### config.mk
export PLATFORM = asap7
export DESIGN_NAME = image_sensor_emulator
export DESIGN_NICKNAME = d
export VERILOG_FILES = /design/src/rtl/image_sensor_emulator.sv
export SDC_FILE = /design/constraint.sdc
export NUM_CORES = 1
export LEC_CHECK = 0
export BUFFER_PORTS_ARGS = -buffer_cell BUFx2_ASAP7_75t_R
export CAP_MARGIN = 5
export CORE_MARGIN = 1
export CORE_UTILIZATION = 35
export CORNER = BC
export CTS_BUF_LIST = BUFx4_ASAP7_75t_R
export DETAILED_ROUTE_END_ITERATION = 8
export SLEW_MARGIN = 10
export SYNTH_ARGS = -nofsm -noshare
export SYNTH_HDL_FRONTEND = slang
export SYNTH_SLANG_ARGS = --single-unit
### constraint.sdc
# times in ps, capacitances in fF
create_clock -name clk -period 960 [get_ports clk]
set_input_delay 144 -clock clk [delete_from_list [all_inputs] [get_ports clk]]
set_output_delay 144 -clock clk [all_outputs]
set_load 1 [all_outputs]
### src/rtl/image_sensor_emulator.sv
// Synthetic parallel-bus camera source: frame/line valid, exposure strobe and
// 12-bit test-pattern pixels with run-time geometry, blanking and pattern.
module image_sensor_emulator #(
  parameter int CNT_W = 12
) (
  input  logic             clk,
  input  logic             reset_n,
  input  logic             enable,
  input  logic             trigger,
  input  logic [CNT_W-1:0] width,
  input  logic [CNT_W-1:0] height,
  input  logic [CNT_W-1:0] hblank,
  input  logic [CNT_W-1:0] vblank,
  input  logic [1:0]       pattern,
  output logic             img_fv,
  output logic             img_lv,
  output logic             img_strobe,
  output logic [11:0]      img_pix,
  output logic             frame_done,
  output logic             busy
);

  typedef enum logic [2:0] {IDLE, SOF, LINE, HBLANK, EOF, VBLANK} state_t;

  state_t           state;
  logic [CNT_W-1:0] x, y, blank_cnt;
  logic [CNT_W-1:0] width_lat, height_lat, hblank_lat, vblank_lat;
  logic [1:0]       pattern_lat;
  logic [11:0]      frame_cnt;
  logic [CNT_W-1:0] x_next, y_next;
  logic             last_x, last_y, last_h, last_v, sof_entry;

  function automatic logic [CNT_W-1:0] clamp(input logic [CNT_W-1:0] v);
    return (v == '0) ? {{(CNT_W-1){1'b0}}, 1'b1} : v;
  endfunction

  function automatic logic [11:0] pixel_value(input logic [1:0] pat, input logic [11:0] px,
                                              input logic [11:0] py, input logic [11:0] fc);
    case (pat)
      2'd0:    return px;
      2'd1:    return py;
      2'd2:    return (px[3] ^ py[3]) ? 12'hFFF : 12'h000;
      default: return px + py + fc;
    endcase
  endfunction

  always_comb begin
    x_next    = x + 1'b1;
    y_next    = y + 1'b1;
    last_x    = (x == width_lat - 1'b1);
    last_y    = (y == height_lat - 1'b1);
    last_h    = (blank_cnt == hblank_lat - 1'b1);
    last_v    = (blank_cnt == vblank_lat - 1'b1);
    sof_entry = ((state == IDLE) && (enable || trigger)) ||
                ((state == VBLANK) && last_v && enable);
  end

  // Frame configuration is sampled once per frame so mid-frame edits wait for the next SOF.
  always_ff @(posedge clk) begin
    if (sof_entry) begin
      width_lat   <= clamp(width);
      height_lat  <= clamp(height);
      hblank_lat  <= clamp(hblank);
      vblank_lat  <= clamp(vblank);
      pattern_lat <= pattern;
    end
  end

  always_ff @(posedge clk) begin
    if (!reset_n) begin
      state      <= IDLE;
      x          <= '0;
      y          <= '0;
      blank_cnt  <= '0;
      frame_cnt  <= '0;
      img_fv     <= 1'b0;
      img_lv     <= 1'b0;
      img_strobe <= 1'b0;
      img_pix    <= '0;
      frame_done <= 1'b0;
      busy       <= 1'b0;
    end else begin
      frame_done <= 1'b0;
      case (state)
        IDLE: begin
          if (sof_entry) begin
            state  <= SOF;
            img_fv <= 1'b1;
            busy   <= 1'b1;
          end
        end
        SOF: begin
          state   <= LINE;
          x       <= '0;
          y       <= '0;
          img_lv  <= 1'b1;
          img_pix <= pixel_value(pattern_lat, 12'd0, 12'd0, frame_cnt);
        end
        LINE: begin
          if (last_x) begin
            img_lv    <= 1'b0;
            img_pix   <= '0;
            blank_cnt <= '0;
            if (last_y) begin
              state      <= EOF;
              frame_done <= 1'b1;
            end else begin
              state <= HBLANK;
            end
          end else begin
            x       <= x_next;
            img_pix <= pixel_value(pattern_lat, x_next[11:0], y[11:0], frame_cnt);
          end
        end
        HBLANK: begin
          if (last_h) begin
            state   <= LINE;
            x       <= '0;
            y       <= y_next;
            img_lv  <= 1'b1;
            img_pix <= pixel_value(pattern_lat, 12'd0, y_next[11:0], frame_cnt);
          end else begin
            blank_cnt <= blank_cnt + 1'b1;
          end
        end
        EOF: begin
          state      <= VBLANK;
          frame_cnt  <= frame_cnt + 12'd1;
          img_fv     <= 1'b0;
          img_strobe <= 1'b1;
          blank_cnt  <= '0;
        end
        VBLANK: begin
          if (last_v) begin
            img_strobe <= 1'b0;
            blank_cnt  <= '0;
            if (enable) begin
              state  <= SOF;
              img_fv <= 1'b1;
            end else begin
              state <= IDLE;
              busy  <= 1'b0;
            end
          end else begin
            blank_cnt <= blank_cnt + 1'b1;
          end
        end
        default: state <= IDLE;
      endcase
    end
  end

endmodule

==> impl_metrics.env, run 1 <==
export IMPL_clock_latency_ps=58
export IMPL_grt_pass1_vias=8549
export IMPL_timing_rr_start="x[0]"
export IMPL_finalSetupViolations=0
export IMPL_cts_hold_buf=0
export IMPL_fin_skew_ps=4.65
export IMPL_period_needed_ps=498
export IMPL_ant_nets=0
export IMPL_power_internal_mw=0.628
export IMPL_dp_hpwl_mm=2.15
export IMPL_ys_warn_count=1
export IMPL_top_usage_layer="M2"
export IMPL_hold_class="flip-flop to flip-flop"
export IMPL_top_level_ports=71
export IMPL_fmax_ghz=2.01
export IMPL_ys_ff_latch=118
export IMPL_routedWlPerCell_um=2.29
export IMPL_core_area_sq_um=371
export IMPL_syn_avg_cell_area_sq_um=0.125
export IMPL_path_class="flip-flop to flip-flop"
export IMPL_synth_top_cell_area_share_pct=26.1
export IMPL_r2r_end="img_pix[10]"
export IMPL_fin_nets=1146
export IMPL_start_util_pct=35.6
export IMPL_die_area_sq_um=458
export IMPL_fp_dieW_um=21.4
export IMPL_setup_worst_path_start="x[0]"
export IMPL_swShare_pct=40.8
export IMPL_slew_viol_final=0
export IMPL_seq_area_sq_um=34.4
export IMPL_synthFlopType="DFFHQNx1"
export IMPL_overflow=0
export IMPL_n_fill_cell=1853
export IMPL_clockPowerShare_pct=13.1
export IMPL_cts_sinks=118
export IMPL_r2r_cells=14
export IMPL_first_iter_violations=227
export IMPL_power_total_mw=1.06
export IMPL_critPathMaxFanout=10
export IMPL_synth_area_leader_cell="DFFHQNx1"
export IMPL_seq_area_frac_synth_pct=26.1
export IMPL_pwr_share_comb_pct=50.4
export IMPL_finalWeightedCongestion=0.568
export IMPL_yosys_cell_types_count=45
export IMPL_routed_wl_mm=2.82
export IMPL_rrSetupSlack_ps=462
export IMPL_cts_tree="done"
export IMPL_power_frac_seq_pct=36.5
export IMPL_required_ps=1015
export IMPL_syn2layout_area_growth_pct=5.56
export IMPL_p_switching_mw=0.433
export IMPL_slew_headroom_pct=35.5
export IMPL_syn_num_nets=1124
export IMPL_drc_errors=0
export IMPL_power_per_cell_area_nw_per_um2=7620
export IMPL_multi_input_area_sq_um=88.6
export IMPL_m3_usage_pct=14.5
export IMPL_status="finished clean"
export IMPL_synthCells=1054
export IMPL_clockRootBuffer="BUFx4"
export IMPL_fin_tns_setup_ps=0
export IMPL_numCtsBuffers=17
export IMPL_synth_common_cells="DFFHQNx1, NAND2x1, OA21x2, INVx1, XNOR2x2"
export IMPL_post_cts_resized=0
export IMPL_synthTopCellsByArea="DFFHQNx1, XNOR2x2, OA21x2"
export IMPL_grt_pass1_wl_mm=4.41
export IMPL_vias=9427
export IMPL_postCtsSetupRepairBufs=0
export IMPL_startpoint_type="flip-flop"
export IMPL_cp_endpoint="img_pix[10]"
export IMPL_drv_cap=0
export IMPL_worst_ep_arrival_time_ps=552
export IMPL_layout_drive_gt1_share_pct=38.4
export IMPL_drt_pass1_iterations=4
export IMPL_port_buffers=70
export IMPL_use_m2_pct=18.5
export IMPL_grt_use_m4_pct=1.97
export IMPL_synthArstFlopShare_pct=0
export IMPL_netlist_area_sq_um=132
export IMPL_grt_usage_pct=7.52
export IMPL_n_antenna_cell=0
export IMPL_path_clk_slew_ps=20
export IMPL_peakVddDrop_v=0.00153
export IMPL_via_per_inst=7.66
export IMPL_endpoint_kind="flip-flop"
export IMPL_worstMarginPinSlew_ps=206
export IMPL_clockBufferDepth=2
export IMPL_rsz0062_at_grt="no"
export IMPL_hold_violations=0
export IMPL_grt_max_degree=64
export IMPL_fp_dieH_um=21.4
export IMPL_p_leak_nw=91.0
export IMPL_holdWs_ps=40.5
export IMPL_rows=71
export IMPL_cts_htree_levels=4
export IMPL_post_route_period_util_pct=51.8
export IMPL_yosysMostFrequentCell="DFFHQNx1"
[through the flow]
stage | instance area, sq um | instances | worst slack [ps] | util (%)
global placement | 136 | 1199 | 470 | 36.7
detailed placement | 136 | 1199 | 463 | 36.7
floorplan | 132 | 1054 | 509 | -
global route | 139 | 1231 | 449 | 37.6
CTS | 139 | 1231 | 466 | 37.6
finish | 139 | 1231 | 462 | 37.6
[power by group through the flow]
| stage | Sequential [mW] | Combinational (mW) | Clock, mW |
|---|---|---|---|
| after global routing | 0.394 | 0.558 | 0.146 |
| after CTS | 0.388 | 0.534 | 0.140 |
| final | 0.388 | 0.535 | 0.138 |
| after global placement | 0.395 | 0.530 | 0 |
| after floorplan | 0.350 | 0.525 | 0 |
| after detailed placement | 0.396 | 0.532 | 0 |
[layout make-up]
cell class                      count  share of cell area [%]
Clock inverter                     15                    1.09
Clock buffer                       17                    1.25
Sequential cell                   118                    24.7
Timing Repair Buffer               71                    3.73
Tap cell                          142                    2.97
Inverter                           82                    2.58
Multi-Input combinational cell    786                    63.7
[cells in the final DEF (no fill, tap or decap), drive strengths merged, types with 2 or more instances in the layout]
cell type,count
DFFHQN,118
INV,96
NAND2,88
BUF,88
OA21,83
XNOR2,79
AND3,61
AO21,54
AND2,46
OR3,44
OAI21,37
NOR2,34
OA211,32
XOR2,28
AND4,24
OR2,22
AOI21,21
OR4,17
FA,16
AO221,14
MAJ,13
AND5,12
AO32,11
OR5,9
OAI22,9
AO22,7
AOI211,5
NOR3,4
NAND3,4
OA22,4
AOI22,3
OA31,2
[state kept, by name, summed over array words and instances, names as in the netlist]
signal       cells
vblank_lat      12
img_lv           1
img_strobe       1
x               12
frame_done       1
blank_cnt       12
height_lat      12
hblank_lat      12
busy             1
img_pix         12
frame_cnt       12
img_fv           1
state            3
width_lat       12
y               12
pattern_lat      2
[routing by layer]
| layer | vias to the layer above | share of wire (%) | wire [um] |
|---|---|---|---|
| M6 | 0 | 0 | 0 |
| M7 | - | 0 | 0 |
| M3 | 372 | 48 | 1350 |
| M4 | 45 | 6.6 | 187 |
| M2 | 5308 | 44 | 1240 |
| M5 | 0 | 1.9 | 54 |
| M1 | 3702 | - | - |
[critical path: stages (launching register included)]
cell,delay [ps]
DFFHQNx1,67
OR4x2,51
OR5x1,53
NAND2x1,29
FAx1,68
AND2x2,31
AO21x1,17
AO221x1,21
OA211x2,29
MAJx2,22
MAJx2,21
XNOR2x2,19
AO221x1,21
AO221x1,21
AO32x1,22
[worst min path at each step]
stage                     slack, ps  depth (start not counted)    endpoint       start
final                            40                          1  img_pix[3]  img_pix[3]
after global routing             43                          1  img_pix[3]  img_pix[3]
after CTS                        41                          1  img_pix[3]  img_pix[3]
after detailed placement         41                          1  img_pix[3]  img_pix[3]
after global placement           40                          1  img_pix[7]  img_pix[7]
after floorplan                  39                          1  img_pix[3]  img_pix[3]
[cells by family (layout without fill, tap and decap cells)]
logic type,Yosys count,in the layout,share of synthesized area [%]
adders and majority gates,29,29,3.77
and+or+nand+nor,365,365,26.0
DFF,118,118,26.1
buffers and inverters,150,185,6.70
xor gates and xnor gates,107,107,13.1
AOI/OAI and AO/OA,285,285,24.4
Note: power is estimated with default switching activity, not from simulation.
==> inputs of run 2 (changes only) <==
Clock period 960 ps to 465 ps, I/O delays scaled along.
==> impl_metrics.env, run 2 (same netlist as run 1, synthesis figures left out) <==
export IMPL_status="finished clean"
export IMPL_fin_nets=1163
export IMPL_dp_cells=1216
export IMPL_die_area_sq_um=458
export IMPL_worst_ep_arrival_time_ps=490
export IMPL_path_class="flip-flop to flip-flop"
export IMPL_fin_area_sq_um=141
export IMPL_overflow=0
export IMPL_cts_hold_buf=0
export IMPL_vias=9368
export IMPL_drc_errors=0
export IMPL_routed_wl_mm=2.83
export IMPL_clockBufferDepth=2
export IMPL_cp_depth=16
export IMPL_fin_skew_ps=4.93
export IMPL_drv_cap=0
export IMPL_grt_pass1_wl_mm=4.39
export IMPL_fmax_ghz=2.26
export IMPL_port_buffers=70
export IMPL_fp_dieW_um=21.4
export IMPL_final_cell_mix="DFFHQNx1, NAND2x1, OA21x2, INVx1, XNOR2x2"
export IMPL_fp_dieH_um=21.4
export IMPL_path_buf_inv=2
export IMPL_critPathTopFamily="adder cells"
export IMPL_holdWs_ps=24.6
export IMPL_rrSetupSlack_ps=23
export IMPL_startpoint_type="flip-flop"
export IMPL_core_area_sq_um=371
export IMPL_required_ps=513
export IMPL_path_cells="OR3x1 -> NAND2x1 -> FAx1 -> FAx1 -> INVx1 -> FAx1 -> INVx1 -> MAJx2 -> AO221x1 -> OA211x2 -> MAJx2 -> MAJx2 -> XNOR2x2 -> AO221x1 -> AO221x1 -> AO32x1"
export IMPL_postCtsSetupRepairBufs=0
export IMPL_top_level_ports=71
export IMPL_slowest_delay_ps=56
export IMPL_endpoint_kind="flip-flop"
export IMPL_rows=71
export IMPL_slew_viol_final=0
export IMPL_dpl_instance_area_sq_um=137
export IMPL_rsz0062_at_grt="no"
export IMPL_routedWlPerCell_um=2.27
export IMPL_cp_endpoint="img_pix[10]"
export IMPL_layout_drive_gt1_share_pct=39.3
export IMPL_fin_tns_setup_ps=0
export IMPL_finalWeightedCongestion=0.585
export IMPL_instances_no_fill=1248
export IMPL_slew_headroom_pct=49.4
export IMPL_setup_worst_path_start="x[1]"
export IMPL_grt_usage_pct=7.50
export IMPL_r2r_end="img_pix[10]"
export IMPL_grt_max_degree=62
export IMPL_dp_hpwl_mm=2.18
export IMPL_start_util_pct=35.6
export IMPL_hold_class="input port to flip-flop"
export IMPL_critPathMaxFanout=6
export IMPL_multi_input_area_sq_um=88.6
export IMPL_first_iter_violations=246
export IMPL_drt_pass1_iterations=4
export IMPL_power_per_cell_area_nw_per_um2=15600
export IMPL_finalSetupViolations=0
export IMPL_seq_area_sq_um=34.4
export IMPL_grt_pass1_vias=8552
export IMPL_p_leak_nw=93.1
export IMPL_cts_htree_levels=4
export IMPL_post_route_period_util_pct=95.0
export IMPL_n_antenna_cell=0
export IMPL_cts_sinks=118
export IMPL_clockRootBuffer="BUFx4"
export IMPL_numCtsBuffers=17
export IMPL_r2r_cells=16
export IMPL_period_needed_ps=442
export IMPL_via_per_inst=7.51
export IMPL_ant_nets=0
export IMPL_path_clk_slew_ps=21
export IMPL_syn2layout_area_growth_pct=6.98
export IMPL_n_fill_cell=1836
export IMPL_hold_violations=0
export IMPL_worstMarginPinSlew_ps=162
export IMPL_post_cts_resized=0
export IMPL_layout_commonest_cell="DFFHQNx1"
export IMPL_slowest_stage="DFFHQNx1"
export IMPL_peakVddDrop_v=0.00383
export IMPL_clock_latency_ps=58
export IMPL_timing_rr_start="x[1]"
export IMPL_cts_tree="done"
==> run 2: changes by cell type in the layout (fill, tap and decap cells not counted) <==
| cell | previous run | this run |
|---|---|---|
| INVx3 | 5 | 2 |
| INVx6 | 2 | 4 |
| BUFx3 | 1 | 18 |
| INVx5 | 3 | 2 |
| INVx8 | 0 | 1 |
| CKINVDCx5p33 | 1 | 2 |
==> run 2: final cells by class <==
cell class,count,area share [%]
multi-input cells,786,62.8
flip-flops and latches,118,24.4
repair buffers,88,4.73
well taps,142,2.94
inverters,82,2.54
clock inverters,15,1.34
clock buffers,17,1.23
==> run 2: how the worst min path moves through the flow <==
stage | start | end | slack [ps] | depth (start not counted)
2_1_floorplan | img_pix[3] | img_pix[3] | 39 | 1
3_3_place_gp | img_pix[7] | img_pix[7] | 40 | 1
3_5_place_dp | img_pix[7] | img_pix[7] | 40 | 1
4_1_cts | pattern[0] | pattern_lat[0] | 22 | 2
5_1_grt | height[11] | height_lat[11] | 20 | 2
6_report | pattern[0] | pattern_lat[0] | 25 | 2
==> run 2: power breakdown <==
part           internal, mW  switching [mW]  leakage (nW)  total (mW)
registers             0.599           0.171          18.4       0.770
logic                 0.590           0.546          72.2        1.14
clock network         0.111           0.189          2.46       0.300
total                  1.30           0.906          93.1        2.21
==> run 2: routing by layer <==
layer | routed length (um) | share of wire (%) | global-route usage, % | vias up
M7 | 0 | 0 | 0 | -
M6 | 0 | 0 | 0 | 0
M5 | 55 | 1.9 | 1.68 | 0
M4 | 198 | 7.0 | 2.24 | 54
M3 | 1350 | 48 | 14.7 | 360
M2 | 1220 | 43 | 17.8 | 5218
M1 | - | - | - | 3736
==> run 2: metrics by stage <==
stage                     worst slack (ps)  power, mW  utilization, %
after detailed placement              22.9       1.92            37.1
final                                 23.2       2.21            38.1
after global placement                27.5       1.92            37.1
after CTS                             25.3       2.21            38.1
after global routing                  8.95       2.29            38.1
after floorplan                       14.2       1.81               -
==> inputs of run 3 (changes only) <==
Settings changed: CTS_BUF_LIST BUFx4_ASAP7_75t_R to default.
==> impl_metrics.env, run 3 (same netlist as run 1, synthesis figures left out) <==
export IMPL_fin_tns_setup_ps=0
export IMPL_finalWeightedCongestion=0.585
export IMPL_timing_rr_start="x[1]"
export IMPL_r2r_end="img_pix[11]"
export IMPL_die_area_sq_um=458
export IMPL_grt_pass1_vias=8551
export IMPL_start_util_pct=35.6
export IMPL_finalSetupViolations=0
export IMPL_postCtsSetupRepairBufs=0
export IMPL_path_cells="OR4x2 -> OR5x1 -> OR3x1 -> NAND2x1 -> FAx1 -> AND3x1 -> AOI21x1 -> NAND2x1 -> OAI21x1 -> AND4x1 -> OR3x1 -> AO221x1 -> AO32x2"
export IMPL_port_buffers=70
export IMPL_critPathTopFamily="simple AND/OR/NAND/NOR gates"
export IMPL_path_class="flip-flop to flip-flop"
export IMPL_syn2layout_area_growth_pct=9.01
export IMPL_cts_hold_buf=0
export IMPL_slew_headroom_pct=49.8
export IMPL_grt_pass1_wl_mm=4.40
export IMPL_cts_htree_levels=4
export IMPL_layout_drive_gt1_share_pct=39.3
export IMPL_worst_ep_arrival_time_ps=502
export IMPL_clockBufferDepth=2
export IMPL_setup_worst_path_start="x[1]"
export IMPL_hold_violations=0
export IMPL_pwr_share_comb_pct=47.0
export IMPL_clockPowerShare_pct=21.1
export IMPL_routedWlPerCell_um=2.28
export IMPL_layout_setup_ws_ps=23.9
export IMPL_p_leak_nw=96.1
export IMPL_power_per_cell_area_nw_per_um2=16900
export IMPL_startpoint_type="flip-flop"
export IMPL_post_route_util_pct=38.8
export IMPL_swShare_pct=38.1
export IMPL_fp_dieW_um=21.4
export IMPL_fin_area_sq_um=144
export IMPL_drv_cap=0
export IMPL_routed_wl_mm=2.85
export IMPL_post_route_period_util_pct=94.9
export IMPL_rows=71
export IMPL_slowest_stage="FAx1"
export IMPL_grt_usage_pct=7.54
export IMPL_fin_skew_ps=4.16
export IMPL_endpoint_kind="flip-flop"
export IMPL_critPathMaxFanout=6
export IMPL_post_cts_resized=0
export IMPL_period_needed_ps=441
export IMPL_dpl_instance_area_sq_um=137
export IMPL_overflow=0
export IMPL_layout_commonest_cell="DFFHQNx1"
export IMPL_core_area_sq_um=371
export IMPL_cts_sinks=118
export IMPL_fmax_ghz=2.27
export IMPL_worstMarginPinSlew_ps=160
export IMPL_cp_depth=13
export IMPL_fin_nets=1163
export IMPL_path_clk_slew_ps=13
export IMPL_cts_tree="done"
export IMPL_post_place_ws_ps=22.9
export IMPL_clockRootBuffer="BUFx4"
export IMPL_hold_class="input port to flip-flop"
export IMPL_first_iter_violations=256
export IMPL_multi_input_area_sq_um=88.6
export IMPL_cp_endpoint="img_pix[11]"
export IMPL_required_ps=525
export IMPL_p_switching_mw=0.924
export IMPL_status="finished clean"
export IMPL_power_frac_seq_pct=31.9
export IMPL_dp_hpwl_mm=2.18
export IMPL_n_antenna_cell=0
export IMPL_rsz0062_at_grt="no"
export IMPL_grt_max_degree=62
export IMPL_slew_viol_final=0
export IMPL_via_per_inst=7.52
export IMPL_final_cell_mix="DFFHQNx1, NAND2x1, OA21x2, INVx1, XNOR2x2"
export IMPL_drc_errors=0
export IMPL_vias=9386
export IMPL_numCtsBuffers=17
export IMPL_ant_nets=0
export IMPL_seq_area_sq_um=34.4
export IMPL_power_internal_mw=1.50
export IMPL_rrSetupSlack_ps=24
export IMPL_r2r_cells=13
export IMPL_fp_dieH_um=21.4
export IMPL_top_level_ports=71
export IMPL_clock_latency_ps=64
export IMPL_path_buf_inv=0
export IMPL_slowest_delay_ps=88
export IMPL_drt_pass1_iterations=4
export IMPL_peakVddDrop_v=0.00488
export IMPL_n_fill_cell=1827
## run 3: worst min-delay path by stage
stage | start | endpoint | slack [ps] | cells after the start
final | pattern[0] | pattern_lat[0] | 20 | 2
after global routing | vblank[4] | vblank_lat[4] | 16 | 2
after CTS | pattern[0] | pattern_lat[0] | 18 | 2
after detailed placement | img_pix[7] | img_pix[7] | 40 | 1
after global placement | img_pix[7] | img_pix[7] | 40 | 1
after floorplan | img_pix[3] | img_pix[3] | 39 | 1
## run 3: per-stage QoR
step | instances | hold WS, ps | power [mW]
after global routing | 1248 | 15.9 | 2.51
after global placement | 1216 | 40.2 | 1.92
after CTS | 1248 | 17.9 | 2.43
final | 1248 | 20.1 | 2.43
after floorplan | 1054 | 39.0 | 1.81
after detailed placement | 1216 | 40.2 | 1.92
## run 3: power by group through the flow
stage,clock [mW],combinational [mW],sequential (mW)
detailed placement,0,1.13,0.788
CTS,0.519,1.14,0.776
global route,0.534,1.19,0.786
floorplan,0,1.08,0.722
finish,0.513,1.14,0.773
global placement,0,1.13,0.788
## run 3: layer usage
layer	GRT usage (%)	up-vias	routed length, um
M6	0	0	0
M2	18.0	5267	1230
M1	-	3736	-
M3	14.7	340	1370
M5	1.73	0	54
M4	2.22	43	195
M7	0	-	0
## run 3: area by class of cell
type                    instances  area share [%]
repair buffers                 88            4.65
clock inverters                11            1.12
inverters                      82            2.49
flip-flops and latches        118            23.9
multi-input cells             786            61.7
clock buffers                  21            3.28
well taps                     142            2.88
